[config.mk]
export PLATFORM = asap7
export DESIGN_NAME = muldiv_unit
export DESIGN_NICKNAME = d
export VERILOG_FILES = /design/src/rtl/muldiv_unit.sv
export SDC_FILE = /design/constraint.sdc
export NUM_CORES = 1
export LEC_CHECK = 0
export BUFFER_PORTS_ARGS = -buffer_cell BUFx3_ASAP7_75t_R
export CORE_ASPECT_RATIO = 0.5
export CORE_MARGIN = 1.5
export CORE_UTILIZATION = 58
export CORNER = TC
export CTS_BUF_LIST = BUFx4_ASAP7_75t_R
export DETAILED_ROUTE_END_ITERATION = 8
export PLACE_DENSITY = 0.88
export SYNTH_ARGS = -nofsm -noshare
export SYNTH_HDL_FRONTEND = slang
export SYNTH_SLANG_ARGS = --single-unit
[constraint.sdc]
# times in ps, capacitances in fF
create_clock -name clk -period 740 [get_ports clk]
set_input_delay 74 -clock clk [delete_from_list [all_inputs] [get_ports clk]]
set_output_delay 74 -clock clk [all_outputs]
set_load 2 [all_outputs]
[src/rtl/muldiv_unit.sv]
// ============================================================================
// Module   : muldiv_unit
// Brief    : Iterative RV32M multiply/divide unit (32-step shift-add multiply,
//            restoring divide) with a single-cycle write-back pulse.
// Revision : 1.0
// ============================================================================
`default_nettype none

module muldiv_unit #(
  parameter int XLEN = 32
) (
  input  logic            clk,
  input  logic            reset,
  input  logic            start,
  input  logic [2:0]      funct3,
  input  logic [XLEN-1:0] rs1_data,
  input  logic [XLEN-1:0] rs2_data,
  input  logic [4:0]      rd_addr,
  output logic            busy,
  output logic            done,
  output logic [XLEN-1:0] result,
  output logic [4:0]      rd_out
);

  localparam logic [1:0]      c_IDLE = 2'd0;
  localparam logic [1:0]      c_BUSY = 2'd1;
  localparam logic [1:0]      c_DONE = 2'd2;
  localparam logic [XLEN-1:0] c_ONES = '1;
  localparam logic [XLEN-1:0] c_MIN  = {1'b1, {(XLEN-1){1'b0}}};
  localparam logic [4:0]      c_LAST = 5'd31;

  logic [1:0]        r_state;
  logic [4:0]        r_cnt;
  logic [2:0]        r_op;
  logic              r_neg;
  logic [4:0]        r_rd;
  logic [XLEN-1:0]   r_b;
  logic [2*XLEN-1:0] r_acc;

  logic            w_sdiv, w_s1, w_s2, w_neg, w_div0, w_ovf, w_special;
  logic [XLEN-1:0] w_mag1, w_mag2, w_spec_res;

  always_comb begin
    w_sdiv   = funct3[2] & ~funct3[0];
    w_s1     = rs1_data[XLEN-1] & (w_sdiv | (funct3 == 3'b001) | (funct3 == 3'b010));
    w_s2     = rs2_data[XLEN-1] & (w_sdiv | (funct3 == 3'b001));
    w_mag1   = w_s1 ? -rs1_data : rs1_data;
    w_mag2   = w_s2 ? -rs2_data : rs2_data;
    // Remainder takes the dividend's sign; everything else the XOR of both.
    w_neg    = (funct3[2] & funct3[1]) ? w_s1 : (w_s1 ^ w_s2);
    w_div0   = funct3[2] & (rs2_data == '0);
    w_ovf    = w_sdiv & (rs1_data == c_MIN) & (rs2_data == c_ONES);
    w_special = w_div0 | w_ovf;
    if (w_div0) w_spec_res = funct3[1] ? rs1_data : c_ONES;
    else        w_spec_res = funct3[1] ? '0 : c_MIN;
  end

  logic [XLEN:0]     w_mul_sum, w_rem_sh;
  logic              w_ge;
  logic [XLEN-1:0]   w_rem_sub, w_quot_res, w_rem_res, w_fin;
  logic [2*XLEN-1:0] w_acc_nxt, w_prod;

  always_comb begin
    w_mul_sum = {1'b0, r_acc[2*XLEN-1:XLEN]} + (r_acc[0] ? {1'b0, r_b} : '0);
    // Divide keeps {remainder, quotient} in r_acc; shifted remainder needs a 33rd bit.
    w_rem_sh  = r_acc[2*XLEN-1:XLEN-1];
    w_ge      = (w_rem_sh >= {1'b0, r_b});
    w_rem_sub = w_rem_sh[XLEN-1:0] - r_b;
    if (r_op[2]) w_acc_nxt = {(w_ge ? w_rem_sub : w_rem_sh[XLEN-1:0]), r_acc[XLEN-2:0], w_ge};
    else         w_acc_nxt = {w_mul_sum, r_acc[XLEN-1:1]};
    w_prod     = r_neg ? -w_acc_nxt : w_acc_nxt;
    w_quot_res = r_neg ? -w_acc_nxt[XLEN-1:0] : w_acc_nxt[XLEN-1:0];
    w_rem_res  = r_neg ? -w_acc_nxt[2*XLEN-1:XLEN] : w_acc_nxt[2*XLEN-1:XLEN];
    if (r_op[2])              w_fin = r_op[1] ? w_rem_res : w_quot_res;
    else if (r_op[1:0] == 2'b00) w_fin = w_prod[XLEN-1:0];
    else                      w_fin = w_prod[2*XLEN-1:XLEN];
  end

  assign busy = (r_state != c_IDLE);
  assign done = (r_state == c_DONE);

  always_ff @(posedge clk or posedge reset) begin
    if (reset) begin
      r_state <= c_IDLE;
      r_cnt   <= '0;
      r_op    <= '0;
      r_neg   <= 1'b0;
      r_rd    <= '0;
      r_b     <= '0;
      r_acc   <= '0;
      result  <= '0;
      rd_out  <= '0;
    end else begin
      case (r_state)
        c_IDLE: begin
          if (start) begin
            r_op  <= funct3;
            r_neg <= w_neg;
            r_rd  <= rd_addr;
            r_b   <= w_mag2;
            r_acc <= {{XLEN{1'b0}}, w_mag1};
            r_cnt <= '0;
            if (w_special) begin
              result  <= w_spec_res;
              rd_out  <= rd_addr;
              r_state <= c_DONE;
            end else begin
              r_state <= c_BUSY;
            end
          end
        end
        c_BUSY: begin
          r_acc <= w_acc_nxt;
          r_cnt <= r_cnt + 5'd1;
          if (r_cnt == c_LAST) begin
            result  <= w_fin;
            rd_out  <= r_rd;
            r_state <= c_DONE;
          end
        end
        c_DONE:  r_state <= c_IDLE;
        default: r_state <= c_IDLE;
      endcase
    end
  end

endmodule

`default_nettype wire

# Word-level counts from Yosys, hierarchy flattened
# Index checks and enable logic that the tools add are counted.
# op_classes
mux	31
n_addsub	8
reduce_logical	9
n_bitwise	12
order_cmp	1
eq_ne	10
# op_table
cell	n
2-to-1 mux 32 bit	15
2-to-1 mux 64 bit	3
negator 32 bit	4
one-hot mux 64 bit (2 select lines)	1
equality test 32 bit (second input constant)	2
negator 64 bit	1
one-hot mux 32 bit (2 select lines)	1
adder 32 x 32 -> 33 bit	1
>= comparator 33 x 32 -> 1 bit	1
logical NOT 32 bit	1
subtractor 32 bit	1
2-to-1 mux 5 bit	4
one-hot mux 5 bit (2 select lines)	2
bitwise AND 1 bit	7
2-to-1 mux 2 bit	3
!= test 2 bit (second input constant)	3
AND reduction 2 bit	3
adder 5 x 1 -> 5 bit (second input constant)	1
equality test 5 bit (second input constant)	1
logical NOT 2 bit	2
one-hot mux 2 bit (2 select lines)	1
AND reduction 4 bit	1
nonzero test 2 bit	2
equality test 3 x 1 -> 1 bit (second input constant)	1
other kinds (7)	9
# word_totals
input_bits	75
ff_bits	149

# Longest topological paths before layout
# Gate-level depths: netlist (run 1).
# depth
word_depth	9
depth_mapped	24
mapped_depth_nobuf	17

# Least setup slack after synthesis (run 1)
# No wires, ideal clock.
# synth_timing
path_kind	register to register
start	reg r_acc[0]
end	reg result[21]
required_ps	711.5
setup_ps	28.5
stages_incl_launch_ff	25
arrival_time_ps	813.3
period_less_slack_ps	841.8
n_path_buf	7
slack_ps	-101.8
cell_sequence	DFFASRHQNx1 > BUFx2 > BUFx2 > BUFx2 > BUFx2 > BUFx2 > BUFx2 > OR2x2 > FAx1 > INVx1 > AO21x1 > AO221x1 > AO32x1 > BUFx2 > AO21x1 > XNOR2x2 > AND2x2 > AOI221x1 > AND4x1 > AND4x1 > AO21x1 > XNOR2x2 > OA21x2 > AO221x1 > AOI22x1
# synth_between
elab_chain_cells	9
elab_cells_between_ends	14
# synth_rtl
element	line	source
from (decl)	38	logic [2*XLEN-1:0] r_acc;
from (signal assigned)	101	r_acc <= {{XLEN{1'b0}}, w_mag1};
from (signal assigned)	113	r_acc <= w_acc_nxt;
2-to-1 mux 32 bit	64	w_mul_sum = {1'b0, r_acc[2*XLEN-1:XLEN]} + (r_acc[0] ? {1'b0, r_b} : '0);
adder 32 x 32 -> 33 bit	64	
2-to-1 mux 64 bit (*)	69	if (r_op[2]) w_acc_nxt = {(w_ge ? w_rem_sub : w_rem_sh[XLEN-1:0]), r_acc[XLEN-2:0], w_ge};
negator 64 bit or negator 32 bit (tied branches)	71, 73	
2-to-1 mux 64 bit or 2-to-1 mux 32 bit (tied branches)	71, 73	
2-to-1 mux 32 bit (on tied branches)	75, 74	
2-to-1 mux 32 bit (*)	74	if (r_op[2]) w_fin = r_op[1] ? w_rem_res : w_quot_res;
2-to-1 mux 32 bit (*)	115	if (r_cnt == c_LAST) begin
one-hot mux 32 bit (2 select lines) (*)	94	case (r_state)
to (signal assigned)	104	result <= w_spec_res;
to (signal assigned)	116	result <= w_fin;
to (decl)	21	output logic [XLEN-1:0] result,
# Every way passes the cells marked *; elsewhere a longest branch is shown, timed or not. The select of a mux whose other input is x is not followed.
# A chain may end at the register's enable or synchronous reset.

# Worst setup path after layout (run 1)
# layout_timing
start	reg r_acc[0]
end	reg result[30]
# The elaborated chain is that of the path after synthesis.

==> results.yml, run 1 <==
worst_setup_path:
  r2r_setup_slack_ps: 26
  crit_path_start_kind: "flip-flop"
  cp_cell_sequence: "BUFx6f, INVx1, BUFx6f, AND5x1, NOR3x1, OR4x1, OR4x1, NAND3x1, AO33x2, AO211x2, OA211x2, AND2x2, AND5x1, AO21x1, OA211x2, OA211x2, OA31x2"
  crit_family: "simple AND/OR/NAND/NOR gates"
  slowest_delay_ps: 76
  cp_data_required_time_ps: 809
  r2r-end: "result[30]$_DFFE_PP0P_"
  crit_arrival_ps: 783
  cp_num_buf_inv: 3
  end_kind: "flip-flop"
  worst_path_max_delay_cell: "DFFASRHQNx1"
  rr_startpoint: "r_acc[0]$_DFFE_PP0P_"
  reg2regPathDepth: 17
  path_max_fanout: 58
  path_class: "flip-flop to flip-flop"
  cpMostUsedCell: "OA211x2"
timing:
  setup-violations-final: 0
  tightest_slew_ps: 259
  post-route-period-util_pct: 96.5
  skew_ps: 8.64
  holdWs_ps: 7.13
  final.setup.tns_ps: 0
  timing.final.hold_violations: 0
  maxSlewViolCount: 0
  clock.fmax_ghz: 1.40
  finalCriticalPeriod_ps: 714
  rsz0062_at_grt: "false"
  relSlewSlack_pct: 19.2
job:
  cap_violations: 0
logic_synthesis:
  seq_area_frac_synth_pct: 19.4
  synth.yosys.warnings: 1
  synth_top_cells_by_count: "OA21x2, AO21x1, XNOR2x2"
  yosys_most_used_dff: "DFFASRHQNx1"
  synth_seq_cells: 149
  synth_area_leader_cell: "DFFASRHQNx1"
  postSynth.asyncResetShare_pct: 100
  synth_cell_type_count: 41
  yosysMostFrequentCell: "OA21x2"
  synth_top_area_share_pct: 19.4
  syn_avg_cell_area_um2: 0.123
  synthCells: 2378
  ys_top_cells_by_area: "DFFASRHQNx1, XNOR2x2, OA21x2"
  syn_area_um2: 292
die:
  die_y_um: 18.9
  start_util_pct: 58.8
  dieWidth_um: 34.7
  fp-row-count: 58
  coreArea_um2: 496
  fp.dieArea_um2: 654
  pin_count: 114
finish:
  layout-drive-gt1-share_pct: 44.0
  fillerInstances: 2457
  diodes: 0
  fin_nets: 2647
  multi_input_area_um2: 215
  syn_to_final_growth_pct: 6.76
  regArea_um2: 56.5
placement:
  hpwl_um: 6260
  place.gp.congestion: 0.659
  io_buffers: 113
hold_path:
  whs_path_depth: 2
  holdPathEnd: "r_rd[0]$_DFFE_PP0P_"
  min_from: "rd_addr[0]"
  hp-class: "input port to flip-flop"
route:
  vias: 25275
  drt_pass1_iterations: 5
  ant_nets: 0
  route.detailed.drc: 0
  drt-wirelength-per-cell_um: 3.01
  via_per_inst: 9.26
  totalWireLength_um: 8210
  drtIter0Drc: 846
power:
  combinationalPowerShare_pct: 83.5
  vdd_ir_drop_max_v: 0.00494
  netSwitchingPower_mw: 2.05
  power.internal_mw: 2.15
  pwr-share-clk_pct: 3.9
  p_sw_share_pct: 48.9
  pwr-share-seq_pct: 12.6
  power_density_mw_per_mm2: 13500
  leakage_nw: 236
grt:
  grt_max_degree: 115
  grt_pass1_wl_um: 12100
  grt_pass1_vias: 21206
  grt-ovfl-total: 0
  m3_usage_pct: 28.9
  grt_usage_pct: 14.4
  use_m4_pct: 4.53
  m2_usage_pct: 33.2
  top_usage_layer: "M2"
cts:
  cts.path.max_buffers: 2
  clk_latency_ps: 87
  cts_setup_buffers: 0
  cts_inserted_buffers: 17
  clkSlewWorstSetupHoldPaths_ps: 29
  htreeDepth: 4
  cts_tree: "done"
  clock-sinks: 149
  clock-root-buffer: "BUFx4"
status:
  status: "finished, final reports clean"
[worst max-delay path by stage]
stage	from	end	slack [ps]	cells past startpoint
2_1_floorplan	r_acc[0]$_DFFE_PP0P_	result[20]$_DFFE_PP0P_	-2	24
3_3_place_gp	rs2_data[3]	result[11]$_DFFE_PP0P_	38	17
3_5_place_dp	rs2_data[3]	result[11]$_DFFE_PP0P_	27	17
4_1_cts	r_acc[0]$_DFFE_PP0P_	result[30]$_DFFE_PP0P_	38	17
5_1_grt	r_acc[0]$_DFFE_PP0P_	result[30]$_DFFE_PP0P_	13	17
6_report	r_acc[0]$_DFFE_PP0P_	result[30]$_DFFE_PP0P_	26	17
[metrics by stage]
| step | setup slack (ps) | cells | instance area (µm²) | power (mW) | util [%] |
|---|---|---|---|---|---|
| 2_1_floorplan | -1.51 | 2526 | 299 | 3.49 | - |
| 3_3_place_gp | 38.2 | 2696 | 308 | 3.92 | 62.1 |
| 3_5_place_dp | 27.0 | 2696 | 308 | 3.96 | 62.1 |
| 4_1_cts | 38.4 | 2728 | 311 | 4.12 | 62.8 |
| 5_1_grt | 12.7 | 2729 | 311 | 4.29 | 62.8 |
| 6_report | 26.2 | 2729 | 311 | 4.20 | 62.8 |
[layer usage]
metal | wire length (µm) | up-vias
M7 | 0 | -
M6 | 7 | 0
M5 | 337 | 10
M4 | 1480 | 285
M3 | 3960 | 2731
M2 | 2420 | 13444
M1 | - | 8805
[placed cells by master, fill, tap and decap left out, drive strengths merged, types with 5 or more instances in the layout]
cell type	count
AND2	175
AND3	103
AND4	59
AND5	21
AO21	198
AO211	10
AO22	19
AO221	22
AO31	28
AO32	30
AOI21	53
AOI211	20
AOI22	19
AOI221	7
BUF	221
DFFASRHQN	149
INV	164
MAJ	26
NAND2	127
NAND3	5
NOR2	80
NOR3	14
OA21	203
OA211	73
OA22	10
OA222	18
OA31	10
OA33	5
OAI21	45
OAI22	28
OR2	87
OR3	93
OR4	34
OR5	20
TIEHI	149
XNOR2	195
XOR2	57
[power groups by stage]
stage,combinational [mW],clock [mW],sequential (mW)
after global routing,3.59,0.170,0.536
final,3.51,0.164,0.531
after global placement,3.39,0,0.533
after detailed placement,3.43,0,0.534
after floorplan,3.00,0,0.488
after CTS,3.44,0.162,0.527
[repair_timing]
item                      4_1_cts  5_1_grt
hold endpoints to repair        0        4
hold buffers                    0        1
gates resized for setup         0        0
[state kept, by name, summed over array words and instances (netlist names)]
| signal | count |
|---|---|
| r_acc | 64 |
| r_b | 32 |
| result | 32 |
| r_cnt | 5 |
| r_rd | 5 |
| rd_out | 5 |
| r_op | 3 |
| r_state | 2 |
| r_neg | 1 |
[cells by family after synthesis]
logic type,after synthesis,share of synthesized area [%]
AOI/OAI and AO/OA,800,32.8
xor gates and xnor gates,252,13.9
adders and majority gates,28,1.31
buffers and inverters,330,6.75
DFF,149,19.4
other,1,0.0150
and+or+nand+nor,818,25.9
[layout make-up]
type	count	share of cell area, %
Clock inverter	13	0.539
Sequential cell	149	18.1
Tap cell	146	1.37
Tie cell	149	2.09
Clock buffer	19	0.623
Multi-Input combinational cell	1898	69.2
Timing Repair Buffer	202	5.86
Inverter	153	2.17
No activity file was read; power rests on OpenSTA's default activity.
==> run 2, diff against run 1 <==
--- a/config.mk
+++ b/config.mk
@@ -8,11 +8,10 @@
 export BUFFER_PORTS_ARGS = -buffer_cell BUFx3_ASAP7_75t_R
 export CORE_ASPECT_RATIO = 0.5
 export CORE_MARGIN = 1.5
-export CORE_UTILIZATION = 58
+export CORE_UTILIZATION = 57
 export CORNER = TC
-export CTS_BUF_LIST = BUFx4_ASAP7_75t_R
 export DETAILED_ROUTE_END_ITERATION = 8
-export PLACE_DENSITY = 0.88
+export PLACE_DENSITY = 0.87
 export SYNTH_ARGS = -nofsm -noshare
 export SYNTH_HDL_FRONTEND = slang
 export SYNTH_SLANG_ARGS = --single-unit
==> run 2 against run 1 <==
Against the previous run:
- clock skew decreased by 2.1 ps
- largest power group unchanged
- the run now ends with negative hold slack unresolved
- largest cell class unchanged
- global-route usage about the same
- critical path depth unchanged
- sequential cell count unchanged
- clock-buffer cell count decreased by 2
- clock power increased by 79%
- power increased by 3.1%
- first-iteration DRC count increased by 14%
- maximum frequency decreased by 1.2%
- sequential share of layout area decreased by 0.20 points
- final area increased by 1.1%
==> results.yml, run 2 (synthesis gave the netlist of run 1 again) <==
timing:
  timing.final.hold_violations: 3
  tightest_slew_ps: 275
  clock.fmax_ghz: 1.38
  setup_ws_ps: 17.7
  relSlewSlack_pct: 14.2
  post-route-period-util_pct: 97.6
  maxSlewViolCount: 0
  rsz0062_at_grt: "false"
  setup-violations-final: 0
  holdWs_ps: -1.72
  skew_ps: 6.50
  finalCriticalPeriod_ps: 722
cts:
  cts_setup_buffers: 0
  clock-root-buffer: "BUFx8"
  cts_inserted_buffers: 17
  clock-sinks: 149
  ctsHoldBuffers: 0
  cts_tree: "done"
  clkSlewWorstSetupHoldPaths_ps: 15
  clk_latency_ps: 82
  htreeDepth: 4
  cts.repair.resized: 0
  cts.path.max_buffers: 2
power:
  pwr-share-clk_pct: 6.8
  combinationalPowerShare_pct: 81.0
  leakage_nw: 243
  pwr-share-seq_pct: 12.2
  vdd_ir_drop_max_v: 0.00584
  p_sw_share_pct: 47.9
  power_density_mw_per_mm2: 13800
  power.internal_mw: 2.26
  netSwitchingPower_mw: 2.08
finish:
  final_common_cell: "OA21x2"
  layout-drive-gt1-share_pct: 44.0
  syn_to_final_growth_pct: 7.97
  instances_no_fill: 2728
  largest_reg_flops: 64
  fin_nets: 2647
  top_regs: "r_acc x64, r_b x32, result x32"
  mostFrequentLayoutCells: "OA21x2, AO21x1, XNOR2x2"
  diodes: 0
  regMostFlops: "r_acc"
  fin_area_um2: 315
job:
  cap_violations: 0
route:
  ant_nets: 0
  route.detailed.drc: 0
  drt_pass1_iterations: 6
  drt-wirelength-per-cell_um: 3.06
  totalWireLength_um: 8340
  via_per_inst: 9.32
  vias: 25435
  drtIter0Drc: 966
worst_setup_path:
  path_class: "flip-flop to flip-flop"
  reg2regPathDepth: 17
  r2r-end: "result[27]$_DFFE_PP0P_"
  crit_arrival_ps: 796
  path_max_fanout: 6
  cp_data_required_time_ps: 813
  end_kind: "flip-flop"
  rr_startpoint: "r_acc[0]$_DFFE_PP0P_"
  crit_path_start_kind: "flip-flop"
  r2r_setup_slack_ps: 18
placement:
  place_ws_ps: 20.7
  hpwl_um: 6330
  place_area_um2: 308
  place.gp.congestion: 0.655
  io_buffers: 113
  dp.cells: 2697
grt:
  grt_pass1_wl_um: 12300
  grt_pass1_vias: 21359
  use_m4_pct: 4.63
  m3_usage_pct: 29.5
  grt-ovfl-total: 0
  grt_usage_pct: 14.4
  top_usage_layer: "M2"
  m2_usage_pct: 32.9
  grt_max_degree: 86
status:
  violations: "negative hold slack"
  status: "finished with violations"
die:
  coreArea_um2: 501
  start_util_pct: 58.2
  pin_count: 114
  fp.dieArea_um2: 664
  dieWidth_um: 35.0
  fp-row-count: 58
  die_y_um: 19.0
hold_path:
  hp-class: "input port to async pin"
[run 2: cell count changes in the layout (fill, tap and decap cells not counted), sizes merged]
cell / previous run / this run
BUF: 221 / 219
INV: 164 / 165
[run 2: worst max-delay path, cell delays in order, from the launching register on]
cell and delay [ps]:
DFFASRHQNx1 77, OR3x1 49, FAx1 40, INVx1 30
AO21x1 27, AO221x1 39, AO32x1 54, AO21x1 48
AO221x1 52, AOI211x1 29, OA21x2 28, OA21x2 29
OA21x2 35, AND5x1 48, OA21x2 29, XNOR2x2 36
OA211x2 32, OA31x2 24
[run 2: power groups by stage]
stage                     logic [mW]  registers (mW)  clock network, mW
after floorplan                 3.00           0.488                  0
after global placement          3.39           0.530                  0
after detailed placement        3.42           0.532                  0
after CTS                       3.44           0.528              0.293
after global routing            3.59           0.536              0.302
final                           3.51           0.531              0.294
[run 2: cell type report]
cell class | instances | area [µm²]
timing repair buffer | 202 | 18.2
clock inverter | 14 | 1.88
inverter | 153 | 6.77
multi-input combinational | 1898 | 215
tie | 149 | 6.52
tap | 146 | 4.26
clock buffer | 17 | 5.31
fill | 2438 | 186
sequential | 149 | 56.5
[run 2: worst max path at each step]
stage / startpoint / slack, ps / cells after the start / end
final: r_acc[0]$_DFFE_PP0P_ / 18 / 17 / result[27]$_DFFE_PP0P_
after global routing: r_acc[0]$_DFFE_PP0P_ / 9 / 17 / result[27]$_DFFE_PP0P_
after CTS: r_acc[0]$_DFFE_PP0P_ / 32 / 17 / result[27]$_DFFE_PP0P_
after detailed placement: rs2_data[3] / 21 / 16 / rd_out[3]$_DFFE_PP0P_
after global placement: rs2_data[3] / 29 / 16 / rd_out[2]$_DFFE_PP0P_
after floorplan: r_acc[0]$_DFFE_PP0P_ / -2 / 24 / result[20]$_DFFE_PP0P_
[run 2: layer usage]
metal / wire, µm / part of all wire, % / up-vias
M1: - / - / 8805
M2: 2530 / 30 / 13664
M3: 4050 / 49 / 2680
M4: 1470 / 18 / 276
M5: 286 / 3.4 / 10
M6: 7 / 0.084 / 0
M7: 0 / 0 / -
[run 2: per-stage QoR]
stage | TNS, ps | hold WS [ps] | power [mW] | util [%]
detailed placement | 0 | 57.5 | 3.95 | 61.4
finish | 0 | -1.72 | 4.33 | 62.9
floorplan | -1.51 | 55.2 | 3.49 | -
global route | 0 | 2.89 | 4.43 | 62.9
global placement | 0 | 57.1 | 3.92 | 61.4
CTS | 0 | 12.1 | 4.26 | 62.9
==> run 3, diff against run 2 <==
--- a/config.mk
+++ b/config.mk
@@ -6,7 +6,6 @@
 export NUM_CORES = 1
 export LEC_CHECK = 0
 export BUFFER_PORTS_ARGS = -buffer_cell BUFx3_ASAP7_75t_R
-export CORE_ASPECT_RATIO = 0.5
 export CORE_MARGIN = 1.5
 export CORE_UTILIZATION = 57
 export CORNER = TC
==> run 3 against run 2 <==
Against the previous run:
- the flow now finishes without violations
- setup slack improved by 6.1 ps
- first-iteration DRC count fell by 13%
- die area fell by 1.2%
- critical endpoint unchanged
- register-to-register slack improved by 6 ps
- highest routed layer is now M7
- non-clock buffer count fell by 1
==> results.yml, run 3 (synthesis gave the netlist of run 1 again) <==
route:
  drtIter0Drc: 840
  dr_wl_m4_um: 1270
  totalWireLength_um: 8350
  wirelength_m2_um: 2400
  vias: 25324
  ant_nets: 0
  via_per_inst: 9.22
  route.m3.wl_um: 4270
  drt_pass1_iterations: 6
  drt-wirelength-per-cell_um: 3.04
  top_layer: "M7"
  route.detailed.drc: 0
timing:
  maxSlewViolCount: 0
  timing.final.hold_violations: 0
  holdWs_ps: 5.74
  rsz0062_at_grt: "false"
  relSlewSlack_pct: 18.7
  post-route-period-util_pct: 96.8
  skew_ps: 8.74
  tightest_slew_ps: 260
  setup-violations-final: 0
  finalCriticalPeriod_ps: 716
  clock.fmax_ghz: 1.40
worst_setup_path:
  crit_path_start_kind: "flip-flop"
  cp_data_required_time_ps: 816
  cp_num_buf_inv: 0
  path_class: "flip-flop to flip-flop"
  worst_path_max_delay_cell: "NAND2x1"
  end_kind: "flip-flop"
  slowest_delay_ps: 92
  crit_family: "simple AND/OR/NAND/NOR gates"
  cp_cell_sequence: "XNOR2x2, AND4x1, AND3x1, AND3x1, NAND2x1, AND4x1, NAND2x1, AO211x2, OA211x2, AND2x2, AND5x1, OA21x2, XNOR2x2, OA211x2, OA31x2"
  crit_arrival_ps: 793
  path_max_fanout: 14
placement:
  place.gp.congestion: 0.655
  hpwl_um: 6500
  io_buffers: 113
  dp.cells: 2716
grt:
  grt_pass1_wl_um: 12400
  grt_pass1_vias: 21936
  grt-ovfl-total: 0
  grt_usage_pct: 15.0
  grt_max_degree: 115
die:
  fp.dieArea_um2: 656
  die_y_um: 25.6
  coreArea_um2: 506
  fp-row-count: 83
  start_util_pct: 57.6
  dieWidth_um: 25.6
  pin_count: 114
finish:
  top_regs: "r_acc x64, r_b x32, result x32"
  final_common_cell: "OA21x2"
  largest_reg_flops: 64
  instances_no_fill: 2748
  fin_nets: 2646
  syn_to_final_growth_pct: 8.27
  layout-drive-gt1-share_pct: 44.0
  regMostFlops: "r_acc"
  mostFrequentLayoutCells: "OA21x2, AO21x1, XNOR2x2"
  diodes: 0
job:
  cap_violations: 0
cts:
  cts.path.max_buffers: 2
  clock-root-buffer: "BUFx8"
  cts_tree: "done"
  htreeDepth: 4
  clkSlewWorstSetupHoldPaths_ps: 15
  ctsHoldBuffers: 0
  cts.repair.resized: 0
  cts_inserted_buffers: 17
  cts_setup_buffers: 0
  clock-sinks: 149
  clk_latency_ps: 87
hold_path:
  hp-class: "input port to async pin"
power:
  vdd_ir_drop_max_v: 0.00462
  power_density_mw_per_mm2: 13700
  power_mw: 4.33
  leakage_nw: 243
status:
  status: "finished, final reports clean"
==> run 3: metrics by stage <==
step	setup TNS, ps	setup slack, ps	utilization (%)	area, µm²
final	0	23.8	62.4	316
after global routing	0	12.2	62.4	316
after CTS	0	37.2	62.4	316
after detailed placement	0	24.2	60.9	308
after global placement	0	30.5	60.9	308
after floorplan	-1.51	-1.51	-	299
==> run 3: cell type report <==
| type | instances | area (µm²) |
|---|---|---|
| clock inverters | 15 | 2.32 |
| tie cells | 149 | 6.52 |
| flip-flops and latches | 149 | 56.5 |
| repair buffers | 201 | 18.1 |
| clock buffers | 17 | 5.31 |
| inverters | 153 | 6.77 |
| fillers | 2410 | 190 |
| multi-input cells | 1898 | 215 |
| well taps | 166 | 4.84 |
==> run 3: where the power goes <==
| group | internal (mW) | total [mW] | leakage, nW | switching (mW) |
|---|---|---|---|---|
| clock | 0.167 | 0.297 | 10.6 | 0.130 |
| combinational | 1.69 | 3.50 | 206 | 1.81 |
| sequential | 0.404 | 0.529 | 25.9 | 0.126 |
==> run 3: worst reg2reg max path: stages, from the launching register on <==
cell         delay, ps
DFFASRHQNx1         89
XNOR2x2             45
AND4x1              34
AND3x1              39
AND3x1              36
NAND2x1             10
AND4x1              55
NAND2x1             94
AO211x2             71
OA211x2             38
AND2x2              30
AND5x1              48
OA21x2              26
XNOR2x2             34
OA211x2             32
OA31x2              25
==> run 3: metal layers <==
layer / global-route usage, % / up-vias
M5: 4.81 / 12
M3: 32.0 / 2578
M1: - / 8803
M2: 31.6 / 13614
M4: 4.30 / 309
M7: 0.534 / -
M6: 0.00946 / 8
==> run 3: final timing paths <==
| check | start | end | slack, ps | depth (start not counted) |
|---|---|---|---|---|
| max | r_b[23]$_DFFE_PP0P_ | result[27]$_DFFE_PP0P_ | 24 | 15 |
| min | reset | r_cnt[2]$_DFFE_PP0P_ | 6 | 2 |
| max reg2reg | r_b[23]$_DFFE_PP0P_ | result[27]$_DFFE_PP0P_ | 24 | 15 |
| min reg2reg | result[17]$_DFFE_PP0P_ | result[17]$_DFFE_PP0P_ | 57 | 1 |
| max in group asynchronous | reset | result[28]$_DFFE_PP0P_ | 550 | 3 |
| min in group clk | rd_addr[4] | r_rd[4]$_DFFE_PP0P_ | 12 | 2 |
